File: src/rtl/gps_gate_sequencer_pkg.sv
// Shared definitions for the GPS-disciplined gate sequencer: state encoding
// (also used by the SPI status register map) and default sizing.
package gps_gate_sequencer_pkg;

  typedef enum logic [1:0] {
    ST_IDLE = 2'd0,
    ST_SYNC = 2'd1,
    ST_GATE = 2'd2
  } gate_state_t;

  localparam int DEFAULT_COUNT_WIDTH = 35;

  // Pulse loss is declared after 1.2 s of reference clock without an edge.
  localparam int REF_CLK_HZ             = 5_000_000;
  localparam int DEFAULT_TIMEOUT_CYCLES = REF_CLK_HZ * 6 / 5;
  localparam int DEFAULT_TIMEOUT_WIDTH  = $clog2(DEFAULT_TIMEOUT_CYCLES);

endpackage

File: src/rtl/gps_gate_sequencer_pulse_edge_sync.sv
// Two-flop synchroniser for an asynchronous input plus a one-cycle strobe on
// each synchronised rising edge; falling edges are ignored.
module pulse_edge_sync (
  input  logic clk,
  input  logic rst_n,
  input  logic din,
  output logic strobe
);

  logic sync_p0;
  logic sync_p1;
  logic sync_p2;

  always_ff @(posedge clk or negedge rst_n) begin
    if (!rst_n) begin
      sync_p0 <= 1'b0;
      sync_p1 <= 1'b0;
      sync_p2 <= 1'b0;
    end else begin
      sync_p0 <= din;
      sync_p1 <= sync_p0;
      sync_p2 <= sync_p1;
    end
  end

  assign strobe = sync_p1 & ~sync_p2;

endmodule

File: src/rtl/gps_gate_sequencer.sv
// Gate sequencer for the reference-clock frequency counter: opens and closes
// counting gates on synchronised GPS pulse events and latches each result.
module gps_gate_sequencer
  import gps_gate_sequencer_pkg::*;
#(
  parameter int COUNT_WIDTH    = DEFAULT_COUNT_WIDTH,
  parameter int GATE_WIDTH     = 4,
  parameter int TIMEOUT_CYCLES = DEFAULT_TIMEOUT_CYCLES,
  parameter int TIMEOUT_WIDTH  = 23
) (
  input  logic                   system_clk,
  input  logic                   rst_n,
  input  logic                   enable,
  input  logic                   pps_in,
  input  logic [GATE_WIDTH-1:0]  gate_len,
  output logic [COUNT_WIDTH-1:0] result,
  output logic                   result_valid,
  input  logic                   result_ack,
  output logic                   result_saturated,
  output logic                   overrun,
  output logic                   pps_lost,
  input  logic                   clear_flags,
  output logic [1:0]             gate_state
);

  localparam logic [COUNT_WIDTH-1:0]   CNT_MAX  = '1;
  localparam logic [COUNT_WIDTH-1:0]   CNT_NEAR = CNT_MAX - 1'b1;
  localparam logic [TIMEOUT_WIDTH-1:0] TMO_LAST = TIMEOUT_WIDTH'(TIMEOUT_CYCLES - 1);

  function automatic logic [COUNT_WIDTH-1:0] sat_inc(input logic [COUNT_WIDTH-1:0] v);
    return (v == CNT_MAX) ? v : v + 1'b1;
  endfunction

  gate_state_t              state;
  gate_state_t              state_next;
  logic                     evt;
  logic [COUNT_WIDTH-1:0]   cnt;
  logic                     sat_flag;
  logic [GATE_WIDTH-1:0]    ivl;
  logic [GATE_WIDTH-1:0]    len_q;
  logic [TIMEOUT_WIDTH-1:0] tmo;
  logic                     in_gate;
  logic                     open_gate;
  logic                     final_evt;
  logic                     timeout_hit;
  logic                     run;
  logic                     set_overrun;

  pulse_edge_sync u_pps_sync (
    .clk    (system_clk),
    .rst_n  (rst_n),
    .din    (pps_in),
    .strobe (evt)
  );

  // A final event closes one gate and opens the next in the same cycle.
  assign in_gate     = (state == ST_GATE);
  assign open_gate   = enable && evt && ((state == ST_SYNC) || (in_gate && (ivl == len_q)));
  assign final_evt   = open_gate && in_gate;
  assign timeout_hit = enable && in_gate && !evt && (tmo == TMO_LAST);
  assign run         = enable && in_gate && !timeout_hit;
  assign set_overrun = final_evt && result_valid && !result_ack;
  assign gate_state  = state;

  always_ff @(posedge system_clk or negedge rst_n) begin
    if (!rst_n) state <= ST_IDLE;
    else        state <= state_next;
  end

  always_comb begin
    state_next = state;
    if (!enable) begin
      state_next = ST_IDLE;
    end else begin
      case (state)
        ST_IDLE: state_next = ST_SYNC;
        ST_SYNC: if (evt) state_next = ST_GATE;
        ST_GATE: if (timeout_hit) state_next = ST_SYNC;
        default: state_next = ST_IDLE;
      endcase
    end
  end

  // Counting stage: cycle counter, interval counter and timeout counter.
  always_ff @(posedge system_clk or negedge rst_n) begin
    if (!rst_n) begin
      cnt      <= '0;
      sat_flag <= 1'b0;
      ivl      <= '0;
      len_q    <= '0;
      tmo      <= '0;
    end else if (open_gate) begin
      cnt      <= '0;
      sat_flag <= 1'b0;
      ivl      <= '0;
      len_q    <= gate_len;
      tmo      <= '0;
    end else if (run) begin
      cnt <= sat_inc(cnt);
      if (cnt == CNT_NEAR) sat_flag <= 1'b1;
      tmo <= evt ? '0 : tmo + 1'b1;
      if (evt) ivl <= ivl + 1'b1;
    end else begin
      cnt      <= '0;
      sat_flag <= 1'b0;
      ivl      <= '0;
      tmo      <= '0;
    end
  end

  // Result stage: latch on final event; a coincident ack loses to the new result.
  always_ff @(posedge system_clk or negedge rst_n) begin
    if (!rst_n) begin
      result           <= '0;
      result_valid     <= 1'b0;
      result_saturated <= 1'b0;
      overrun          <= 1'b0;
      pps_lost         <= 1'b0;
    end else begin
      if (final_evt) begin
        result           <= sat_inc(cnt);
        result_saturated <= sat_flag;
        result_valid     <= 1'b1;
      end else if (result_ack) begin
        result_valid <= 1'b0;
      end
      overrun  <= set_overrun | (overrun & ~clear_flags);
      pps_lost <= timeout_hit | (pps_lost & ~clear_flags);
    end
  end

endmodule

File: config.mk
export PLATFORM = ihp-sg13g2
export DESIGN_NAME = gps_gate_sequencer
export DESIGN_NICKNAME = d
export VERILOG_FILES = /design/src/rtl/gps_gate_sequencer_pkg.sv /design/src/rtl/gps_gate_sequencer_pulse_edge_sync.sv /design/src/rtl/gps_gate_sequencer.sv
export SDC_FILE = /design/constraint.sdc
export NUM_CORES = 1
export LEC_CHECK = 0
export BUFFER_PORTS_ARGS = -buffer_cell sg13g2_buf_2
export CORE_MARGIN = 20
export CORE_UTILIZATION = 60
export CTS_BUF_LIST = sg13g2_buf_8
export DETAILED_ROUTE_END_ITERATION = 10
export PLACE_DENSITY_LB_ADDON = 0.25
export SYNTH_ARGS = -nofsm -noshare
export SYNTH_HDL_FRONTEND = slang
export SYNTH_SLANG_ARGS = --single-unit
export TNS_END_PERCENT = 1
File: constraint.sdc
create_clock -name system_clk -period 2 [get_ports system_clk]
set_input_delay 0.4 -clock system_clk [delete_from_list [all_inputs] [get_ports system_clk]]
set_output_delay 0.4 -clock system_clk [all_outputs]
set_load 0.005 [all_outputs]
* Word-level counts from Yosys, hierarchy flattened
Cells that the tools add are included.
** Storage, ports and cells
- Logic and storage cells :: 69
- Bits in registers :: 111
- Output and inout bits :: 41
- Input port bits :: 10
** Operators by class
- Bitwise operators :: 7
- Eq/ne operators :: 10
- $add $sub $neg :: 3
- Reductions and logical operators :: 17
- Muxes and demuxes :: 18
** Operators by type and width (count)
- 35-bit 2-to-1 mux :: 3
- 35-bit equality test (second input constant) :: 2
- 23-bit 2-to-1 mux :: 3
- 35-bit by 1-bit adder with 35-bit output (second input constant) :: 1
- 23-bit by 1-bit adder with 23-bit output (second input constant) :: 1
- 23-bit equality test (second input constant) :: 1
- 4-bit 2-to-1 mux :: 3
- 1-bit logical AND :: 10
- 2-bit 2-to-1 mux :: 3
- 3-bit by 2-bit != test with 1-bit output (second input constant) :: 2
- 3-bit != test (second input constant) :: 2
- 2-bit one-hot mux with 3 select lines :: 1
- 1-bit 2-to-1 mux :: 5
- 4-bit by 1-bit adder with 4-bit output (second input constant) :: 1
- 4-bit equality test :: 1
- 1-bit bitwise AND :: 3
- 1-bit logical NOT :: 3
- 2-bit by 1-bit equality test with 1-bit output (second input constant) :: 1
- 2-bit equality test (second input constant) :: 1
- 2-bit logical NOT :: 1
- 1-bit NOT :: 2
- 1-bit bitwise OR :: 2
- 2-bit AND reduction :: 1
- 2-bit nonzero test :: 1
- 1-bit logical OR :: 1

* Logic depth before layout (Yosys ltp)
Gate-level depths: netlist of the first run.
- Depth after elaboration :: 9
- Gate-level depth with buffers :: 9
- Mapped depth without buffers :: 5

* Cells and area by module
A second synthesis of the first run with hierarchy kept.
** Second synthesis, totals
- Cells, all modules :: 545
- Area total of the unflattened synthesis :: 9973.1 µm²
** By module, submodules not included
- gps_gate_sequencer :: area each 9813.4 µm², seq. area each 5290.8 µm², times used 1, cells each 541
- pulse_edge_sync :: area each 159.7 µm², seq. area each 147.0 µm², times used 1, cells each 4

* Least setup slack after synthesis of the first run
Ideal clock, no wire load.
- Path kind :: register -> register
- Start :: reg cnt[10]
- End :: reg result[30]
- Library setup time :: 123 ps
- Clock period less this slack :: 1421 ps
- Required time :: 1877 ps
- Cell stages (with the launch flop) :: 7
- Data arrival time :: 1298 ps
- Path slack :: 579 ps
- Path buffers :: 1
- Path through :: dfrbpq_1 nand4_1 nor4_1 and4_1 buf_8 mux2_2 mux2_2
** On the way
- Word-level cells in the longest chain between the ends :: 2
- Elaborated cells on any way between the ends :: 3
- Those cells by class :: add/sub: 1; eq/ne: 1; mux: 1
** Ends and longest elaborated chain
- start, declared :: RTL line gps_gate_sequencer.sv:37 : logic [COUNT_WIDTH-1:0] cnt;
- start signal, assigned :: RTL line gps_gate_sequencer.sv:99 : cnt <= sat_inc(cnt);
- 35-bit by 1-bit adder with 35-bit output / 35-bit equality test (equally long branches) :: RTL line gps_gate_sequencer.sv:31 : return (v == CNT_MAX) ? v : v + 1'b1;
- 35-bit 2-to-1 mux * :: RTL line gps_gate_sequencer.sv:31
- end signal, assigned :: RTL line gps_gate_sequencer.sv:121 : result <= sat_inc(cnt);
- end, declared :: RTL line gps_gate_sequencer.sv:16 : output logic [COUNT_WIDTH-1:0] result,
Mark *: on every way between the ends. The rest lies on a longest branch, timed or not.
A chain may end at the register's enable or synchronous reset.

* Final worst setup path of the first run
- Start :: reg cnt[10]
- End :: reg result[4]
** On the way
- Word-level cells in the longest chain between the ends :: 2
** Ends and longest elaborated chain (RTL line)
- 35-bit equality test :: gps_gate_sequencer.sv:31
- 35-bit 2-to-1 mux :: gps_gate_sequencer.sv:31
Every way passes these cells.

==> results of run 1 <==
-- flip-flops by register name, summed over array words and instances (netlist names) --
signal / cells
gate_state: 2
sat_flag: 1
cnt: 35
len_q: 4
u_pps_sync.sync_p1: 1
result_saturated: 1
tmo: 23
result_valid: 1
u_pps_sync.sync_p0: 1
ivl: 4
overrun: 1
result: 35
pps_lost: 1
u_pps_sync.sync_p2: 1
-- cell families (layout without fill, tap and decap cells) --
kind of cell / Yosys count / in the layout / share of synthesized area [%]
AND/OR/NAND/NOR: 221 / 221 / 21.2
buffers and inverters: 53 / 145 / 4.87
XOR/XNOR: 44 / 44 / 6.72
AO/OA/AOI/OAI: 80 / 80 / 8.05
flip-flops: 111 / 111 / 57.2
multiplexers: 10 / 10 / 1.95
-- worst max path at each step --
stage               depth (start not counted)               from                     end  slack [ps]
global route                                7  cnt[10]$_DFF_PN0_   result[4]$_DFFE_PN0P_         130
finish                                      7  cnt[10]$_DFF_PN0_   result[4]$_DFFE_PN0P_         260
global placement                            7  cnt[10]$_DFF_PN0_   result[1]$_DFFE_PN0P_         330
detailed placement                          7  cnt[10]$_DFF_PN0_   result[1]$_DFFE_PN0P_         270
CTS                                         7  cnt[10]$_DFF_PN0_   result[4]$_DFFE_PN0P_         270
floorplan                                   6  cnt[10]$_DFF_PN0_  result[30]$_DFFE_PN0P_         580
-- cell type report --
class,instances,area (um2)
repair buffers,107,882
fillers,703,4710
flip-flops and latches,111,5440
clock buffers,17,401
inverters,20,109
clock inverters,1,5.44
multi-input cells,355,3610
-- per-stage QoR --
| stage | cell area [um2] | std cells |
|---|---|---|
| floorplan | 9510 | 519 |
| global placement | 10000 | 593 |
| global route | 10400 | 611 |
| CTS | 10400 | 611 |
| finish | 10400 | 611 |
| detailed placement | 10000 | 593 |
-- power by group --
group | switching, uW | internal (uW) | total, uW
Clock | 490 | 621 | 1110
Combinational | 66.0 | 52.3 | 118
Sequential | 20.8 | 3030 | 3050
Total | 577 | 3710 | 4280
-- worst register-to-register path, stage delays in order, from the launching register on --
cell      delay, ps
dfrbpq_1        220
nand4_1         260
or4_1           360
nor3_2          150
buf_1           200
buf_1           210
a21oi_1          90
o21ai_1         110
-- routing by layer --
metal / share of wire (%) / wire length (um) / global-route usage (%)
Metal2: 55 / 8300 / 20.0
Metal3: 42 / 6260 / 11.2
Metal4: 3.2 / 477 / 0
Metal5: 0 / 0 / 0
-- cell usage after synthesis (all sizes together) --
| cell type | number | area (um2) |
|---|---|---|
| dfrbpq | 111 | 5440 |
| nor2 | 63 | 479 |
| nand2 | 43 | 312 |
| o21ai | 34 | 308 |
| buf | 33 | 354 |
| a21oi | 31 | 281 |
| xor2 | 31 | 450 |
| nand4 | 22 | 240 |
| inv | 20 | 109 |
| nand3 | 17 | 154 |
| nor3 | 13 | 132 |
| xnor2 | 13 | 189 |
| nor4 | 12 | 152 |
| nand2b | 11 | 99.8 |
| mux2 | 10 | 185 |
| a22oi | 9 | 97.6 |
| and3 | 8 | 102 |
| nor2b | 8 | 76.2 |
| and2 | 7 | 63.5 |
| and4 | 6 | 87.1 |
| or2 | 6 | 54.4 |
| a21o | 5 | 63.5 |
| nand3b | 2 | 25.4 |
| or3 | 2 | 25.4 |
| a221oi | 1 | 14.5 |
| or4 | 1 | 14.5 |
==> flow_summary.json, run 1 <==
{
  "dp.final_hpwl_um": 11800,
  "die_w_um": 166,
  "grt_pass1_vias": 3970,
  "viasPerCell": 6.30,
  "setup_tns_ps": 0,
  "wl_um": 15000,
  "cts.sink_count": 111,
  "final_common_cell": "dfrbpq_1",
  "vias": 3851,
  "hold_viol_final": 0,
  "die_height_um": 166,
  "status": "finished with violations",
  "yosysSeqAreaShare_pct": 57.2,
  "rsz0062_at_grt": "no",
  "cpMostUsedCell": "buf_1",
  "cp.arrival_ps": 1830,
  "whs_ps": 194,
  "fin_util_pct": 68.9,
  "rows": 32,
  "r2r_end": "result[4]$_DFFE_PN0P_",
  "r2r_cells": 7,
  "min_from": "u_pps_sync.sync_p0$_DFF_PN0_",
  "firstDrtPassIters": 4,
  "nNetsFinal": 622,
  "overflow": 0,
  "core_area_mm2": 0.0152,
  "max_freq_mhz": 576,
  "relSlewSlack_pct": 84.3,
  "synth_nets": 529,
  "yosysWarningCount": 1,
  "syn_inst": 519,
  "slowest_delay_ps": 360,
  "clockBufferDepth": 2,
  "port_buffers": 50,
  "ir_worst_vdd_mv": 6.56,
  "p_leak_uw": 0.351,
  "cts_buffers": 17,
  "drcViolationCount": 0,
  "crit_type": "reg2reg",
  "fin_ws_ps": 263,
  "maxCapViolCount": 0,
  "critPathBufInv": 2,
  "tightest_slew_ps": 393,
  "area_delta_synth_final_pct": 9.83,
  "worst_path_max_delay_cell": "or4_1",
  "io_pins": 51,
  "diodes": 0,
  "drt.antenna.violating_nets": 0,
  "drv_fanout": 1,
  "timing.rr.start": "cnt[10]$_DFF_PN0_",
  "worstPathMaxFanout": 8,
  "syn_avg_cell_area_um2": 18.3,
  "initial_core_util_pct": 62.7,
  "cts_tree": "built",
  "syn_area_mm2": 0.00951,
  "period_needed_ps": 1740,
  "crit_path_end_kind": "flip-flop",
  "r2r_slack_ps": 260,
  "place_ws_ps": 269,
  "clock_latency_ps": 230,
  "startpoint_type": "flip-flop",
  "die_area_mm2": 0.0275,
  "layout.cells.most_common_list": "dfrbpq_1, nor2_1, buf_2",
  "htree_num_levels": 4,
  "grt_max_degree": 17,
  "track_usage_pct": 7.55,
  "drive_above_1_share_pct": 13.9,
  "cts-root-buf": "buf_8",
  "grt_pass1_wl_um": 24500,
  "total_power_uw": 4280,
  "cts_resized": 0,
  "cts_setup_buffers": 0,
  "setup_viol": 0,
  "maxSlewViolCount": 0,
  "postCtsHoldBufs": 0,
  "antenna_found_initial": 0,
  "violations": "fanout limit",
  "whs_endpoint": "u_pps_sync.sync_p1$_DFF_PN0_",
  "worstPathCellList": "nand4_1 > or4_1 > nor3_2 > buf_1 > buf_1 > a21oi_1 > o21ai_1",
  "globalplace.congestion": 0.517,
  "first_iter_violations": 213,
  "cp_top_family": "simple AND/OR/NAND/NOR gates",
  "holdCritPathClass": "reg2reg",
  "worst_ep_required_time_ps": 2090,
  "worstHoldPathCells": 0,
  "post-route-period-util_pct": 86.8,
  "post_drt_wl_per_cell_um": 24.6,
  "synth-seq-cells": 111,
  "finClkSkew_ps": 4.19,
  "synth_cell_types": 34,
  "taps": 0,
  "power_density_mw_per_mm2": 410,
  "path_clk_slew_ps": 30
}
No activity file was read; power rests on OpenSTA's default activity.
==> run 2, diff against run 1 <==
--- a/config.mk
+++ b/config.mk
@@ -13,5 +13,6 @@
 export PLACE_DENSITY_LB_ADDON = 0.25
 export SYNTH_ARGS = -nofsm -noshare
 export SYNTH_HDL_FRONTEND = slang
+export SYNTH_HIERARCHICAL = 1
 export SYNTH_SLANG_ARGS = --single-unit
 export TNS_END_PERCENT = 1
==> flow_summary.json, run 2 <==
{
  "cts-root-buf": "buf_8",
  "maxCapViolCount": 0,
  "metal3WireLength_um": 7160,
  "whs_ps": 194,
  "synthTopCellsByArea": "dfrbpq_1, nor2_1, mux2_1, nand2_1, xor2_1",
  "clockBufferDepth": 2,
  "synthDominantCellAreaShare_pct": 54.5,
  "maxSlewViolCount": 0,
  "path_clk_slew_ps": 30,
  "highest_layer": "Metal5",
  "core_area_mm2": 0.0160,
  "firstDrtPassIters": 5,
  "p_leak_uw": 0.386,
  "postCtsHoldBufs": 0,
  "diodes": 0,
  "drt.antenna.violating_nets": 0,
  "timing.rr.start": "cnt[8]$_DFF_PN0_",
  "syn_area_mm2": 0.00997,
  "setup_tns_ps": 0,
  "syn_avg_cell_area_um2": 18.3,
  "taps": 0,
  "startpoint_type": "flip-flop",
  "slowest_delay_ps": 340,
  "cp.arrival_ps": 1810,
  "cts.sink_count": 111,
  "cts_buffers": 17,
  "wl_metal4_um": 477,
  "fin_util_pct": 66.9,
  "grt_pass1_wl_um": 26600,
  "crit_path_end_kind": "flip-flop",
  "relSlewSlack_pct": 86.0,
  "wl_um": 16200,
  "yosysSeqAreaShare_pct": 54.5,
  "syn_inst": 545,
  "cts_setup_buffers": 0,
  "drcViolationCount": 0,
  "holdCritPathClass": "reg2reg",
  "r2r_slack_ps": 300,
  "max_freq_mhz": 590,
  "track_usage_pct": 8.00,
  "worst_ep_required_time_ps": 2110,
  "critPathBufInv": 2,
  "tightest_slew_ps": 350,
  "ys_top_cells_by_count": "dfrbpq_1, nor2_1, nand2_1, and2_1, o21ai_1",
  "power_density_mw_per_mm2": 398,
  "die_height_um": 169,
  "finClkSkew_ps": 4.62,
  "htree_num_levels": 4,
  "cp_top_family": "simple AND/OR/NAND/NOR gates",
  "setup_viol": 0,
  "dp.final_hpwl_um": 12400,
  "fill_cells": 758,
  "initial_core_util_pct": 62.2,
  "status": "finished with violations",
  "whs_endpoint": "u_pps_sync/sync_p1$_DFF_PN0_",
  "cp_num_cells": 7,
  "yosysWarningCount": 4,
  "synth.most_common_cell": "dfrbpq_1",
  "vias": 4139,
  "wl_metal2_um": 8560,
  "first_iter_violations": 190,
  "port_buffers": 50,
  "crit_type": "reg2reg",
  "grt_pass1_vias": 4238,
  "r2r_end": "result[23]$_DFFE_PN0P_",
  "reg_top3": "cnt (35), result (35), tmo (23)",
  "r2r_cells": 7,
  "period_needed_ps": 1700,
  "worstPathMaxFanout": 7,
  "worstHoldPathCells": 0,
  "viasPerCell": 6.64,
  "ir_worst_vdd_mv": 6.11,
  "nNetsFinal": 634,
  "drive_above_1_share_pct": 13.8,
  "cts_tree": "built",
  "synth_cell_types": 34,
  "rows": 33,
  "area_delta_synth_final_pct": 7.59,
  "io_pins": 51,
  "grt_max_degree": 17,
  "final_common_cell": "dfrbpq_1",
  "hold_viol_final": 0,
  "post-route-period-util_pct": 84.8,
  "antenna_found_initial": 0,
  "rsz0062_at_grt": "no",
  "die_area_mm2": 0.0285,
  "layout.cells.most_common_list": "dfrbpq_1, nor2_1, buf_2",
  "cts_resized": 0,
  "clock_latency_ps": 230,
  "worst_path_max_delay_cell": "nand4_1",
  "min_from": "u_pps_sync/sync_p0$_DFF_PN0_",
  "yosysTopAreaCell": "dfrbpq_1",
  "overflow": 0,
  "worstPathCellList": "nand4_1 > nor4_2 > buf_1 > buf_1 > nand4_1 > a22oi_1 > mux2_1",
  "die_w_um": 169,
  "post_drt_wl_per_cell_um": 26.0,
  "drv_fanout": 1,
  "synth-seq-cells": 111,
  "globalplace.congestion": 0.490,
  "ys.flop_type": "dfrbpq_1",
  "violations": "fanout limit",
  "synth_nets": 555
}
==> run 2: cell count changes in the layout (fill, tap and decap cells not counted), sizes merged, moves of 3 or more <==
cell   previous run  this run
and2              7        29
o21ai            34        27
or4               1         4
and3              8        12
nor2             63        56
buf             124       114
and4              6        13
nor2b             8         4
nand3            17        24
mux2             10        19
a21oi            31        24
xor2             31        21
a22oi             9        18
xnor2            13        10
==> run 2: kinds of logic (layout without fill, tap and decap cells) <==
kind of cell / count (synthesis) / count (layout) / synth area share [%]
xor gates and xnor gates: 31 / 31 / 4.51
and+or+nand+nor: 250 / 250 / 24.2
AOI/OAI and AO/OA: 77 / 77 / 7.76
DFF: 111 / 111 / 54.5
muxes: 19 / 19 / 3.46
buffers and inverters: 57 / 135 / 5.59
==> run 2: how the worst max path moves through the flow <==
stage | start | endpoint
after global routing | cnt[8]$_DFF_PN0_ | result[23]$_DFFE_PN0P_
final | cnt[8]$_DFF_PN0_ | result[23]$_DFFE_PN0P_
after floorplan | cnt[0]$_DFF_PN0_ | result[34]$_DFFE_PN0P_
after CTS | tmo[9]$_DFF_PN0_ | cnt[8]$_DFF_PN0_
after global placement | tmo[9]$_DFF_PN0_ | cnt[8]$_DFF_PN0_
after detailed placement | tmo[9]$_DFF_PN0_ | cnt[8]$_DFF_PN0_
==> run 2: where the power goes <==
| group | internal (uW) | switching [uW] |
|---|---|---|
| Clock | 621 | 492 |
| Sequential | 3040 | 14.7 |
| Combinational | 44.5 | 60.5 |
==> run 2: final cells by class <==
type,count,area (um2),share of cell area (%)
sequential,111,5440,50.7
multi-input combinational,377,3980,37.1
timing repair buffer,97,798,7.44
clock buffer,17,401,3.74
inverter,20,109,1.01
clock inverter,1,5.44,0.0507
==> run 2: worst register-to-register path: stages, from the launching register on <==
cell	delay (ps)
dfrbpq_1	220
nand4_1	340
nor4_2	260
buf_1	210
buf_1	140
nand4_1	140
a22oi_1	150
mux2_1	130
==> run 2: layer usage <==
| metal | GRT usage [%] | vias to the layer above |
|---|---|---|
| Metal5 | 0 | - |
| Metal4 | 0.0482 | 2 |
| Metal3 | 12.5 | 97 |
| Metal2 | 20.4 | 1906 |
| Metal1 | - | 2134 |
==> run 2: metrics by stage <==
step                      power, uW  area (um2)  instances  worst slack (ps)
after floorplan                3130        9970        545               718
after global placement         3180       10300        605               369
after detailed placement       3190       10300        605               329
after CTS                      4300       10700        623               309
after global routing           4390       10700        623               122
final                          4270       10700        623               304
==> run 3, diff against run 2 <==
--- a/config.mk
+++ b/config.mk
@@ -7,7 +7,7 @@
 export LEC_CHECK = 0
 export BUFFER_PORTS_ARGS = -buffer_cell sg13g2_buf_2
 export CORE_MARGIN = 20
-export CORE_UTILIZATION = 60
+export CORE_UTILIZATION = 54
 export CTS_BUF_LIST = sg13g2_buf_8
 export DETAILED_ROUTE_END_ITERATION = 10
 export PLACE_DENSITY_LB_ADDON = 0.25
==> constraint.sdc (replaced) <==
create_clock -name system_clk -period 1.5 [get_ports system_clk]
set_input_delay 0.3 -clock system_clk [delete_from_list [all_inputs] [get_ports system_clk]]
set_output_delay 0.3 -clock system_clk [all_outputs]
set_load 0.005 [all_outputs]
==> flow_summary.json, run 3 (synthesis gave the netlist of run 2 again) <==
{
  "startpoint_type": "flip-flop",
  "finClkSkew_ps": 4.54,
  "p_leak_uw": 0.485,
  "core_area_mm2": 0.0179,
  "final_common_cell": "dfrbpq_1",
  "nNetsFinal": 659,
  "wl_um": 16500,
  "ir_worst_vdd_mv": 10.6,
  "postCtsHoldBufs": 0,
  "slowest_delay_ps": 220,
  "highest_layer": "Metal5",
  "crit_type": "reg2reg",
  "grt_pass1_wl_um": 27100,
  "cts.sink_count": 111,
  "overflow": 0,
  "worst_ep_required_time_ps": 1610,
  "vias": 4246,
  "rsz0062_at_grt": "yes",
  "die_w_um": 176,
  "grt_pass1_vias": 4348,
  "cts-root-buf": "buf_8",
  "port_buffers": 50,
  "area_delta_synth_final_pct": 10.4,
  "tightest_slew_ps": 371,
  "relSlewSlack_pct": 85.2,
  "violations": "fanout limit",
  "cts_tree": "built",
  "critPathBufInv": 2,
  "cpMostUsedCell": "buf_2",
  "setup_viol": 0,
  "crit_path_end_kind": "flip-flop",
  "taps": 0,
  "cp.arrival_ps": 1540,
  "initial_core_util_pct": 55.7,
  "viasPerCell": 6.55,
  "globalplace.congestion": 0.495,
  "max_freq_mhz": 696,
  "post-route-period-util_pct": 95.8,
  "clock_latency_ps": 230,
  "htree_num_levels": 4,
  "setup_tns_ps": 0,
  "maxSlewViolCount": 0,
  "drive_above_1_share_pct": 15.9,
  "grt_max_degree": 17,
  "antenna_found_initial": 0,
  "maxCapViolCount": 0,
  "cp_top_family": "simple AND/OR/NAND/NOR gates",
  "dp.final_hpwl_um": 12700,
  "cts_buffers": 17,
  "drcViolationCount": 0,
  "holdCritPathClass": "in2reg",
  "wl_metal2_um": 8580,
  "die_height_um": 176,
  "drt.antenna.violating_nets": 0,
  "clockBufferDepth": 2,
  "track_usage_pct": 7.41,
  "die_area_mm2": 0.0309,
  "io_pins": 51,
  "firstDrtPassIters": 4,
  "wl_metal4_um": 633,
  "drv_fanout": 1,
  "whs_ps": 173,
  "metal3WireLength_um": 7310,
  "rows": 35,
  "diodes": 0,
  "first_iter_violations": 235,
  "reg_top3": "cnt (35), result (35), tmo (23)",
  "hold_viol_final": 0,
  "path_clk_slew_ps": 30,
  "worst_path_max_delay_cell": "dfrbpq_1",
  "status": "finished with violations",
  "period_needed_ps": 1440,
  "worstPathMaxFanout": 7,
  "post_drt_wl_per_cell_um": 25.5,
  "fill_cells": 921,
  "layout.cells.most_common_list": "dfrbpq_1, buf_2, nor2_1, buf_1, nand2_1",
  "power_density_mw_per_mm2": 519,
  "worstPathCellList": "nand4_1 > buf_2 > or4_1 > buf_2 > nor4_2 > a22oi_1 > mux2_1"
}
[run 3: power by group]
group | switching (uW) | internal [uW]
Combinational | 82.2 | 65.0
Sequential | 19.2 | 4050
Clock | 669 | 829
[run 3: layout make-up]
cell class	instances	area, um2	area share (%)
Clock buffer	17	401	3.64
Clock inverter	1	5.44	0.0494
Multi-Input combinational cell	377	3980	36.2
Sequential cell	111	5440	49.4
Inverter	20	109	0.989
Timing Repair Buffer	122	1070	9.76
[run 3: what timing repair did]
item / CTS / global route
setup buffers: 0 / 5
setup endpoints to repair: 0 / 42
gates resized for setup: 0 / 2
[run 3: metrics by stage]
step	cells	power, uW	utilization (%)	setup WS, ps	cell area (um2)
after floorplan	545	4170	-	218	9970
after global placement	625	4250	58.9	88.5	10500
after detailed placement	625	4260	58.9	41.4	10500
after CTS	643	5750	61.2	22.4	11000
after global routing	648	5850	61.5	-29.7	11000
final	648	5710	61.5	63.4	11000
[run 3: final timing paths]
| check | depth (start not counted) | start | end | slack [ps] |
|---|---|---|---|---|
| min in group asynchronous | 2 | rst_n | cnt[18]$_DFF_PN0_ | 420 |
| max in group asynchronous | 3 | rst_n | result[5]$_DFFE_PN0P_ | 670 |
| worst min register to register | 0 | u_pps_sync/sync_p0$_DFF_PN0_ | u_pps_sync/sync_p1$_DFF_PN0_ | 190 |
| worst max-delay path | 7 | cnt[2]$_DFF_PN0_ | result[28]$_DFFE_PN0P_ | 60 |
| worst min-delay path | 1 | pps_in | u_pps_sync/sync_p0$_DFF_PN0_ | 170 |
| worst max register to register | 7 | cnt[2]$_DFF_PN0_ | result[28]$_DFFE_PN0P_ | 60 |
[run 3: per-layer routing]
metal / up-vias / track usage (%)
Metal1: 2180 / -
Metal2: 1947 / 18.6
Metal3: 113 / 11.7
Metal5: - / 0
Metal4: 6 / 0.264
[run 3: worst reg2reg max path: cells and delay by family (launching register included)]
family,cells,stage delay (ps)
muxes,1,140
buffers and inverters,2,260
DFF,1,220
and+or+nand+nor,3,560
AOI/OAI and AO/OA,1,150
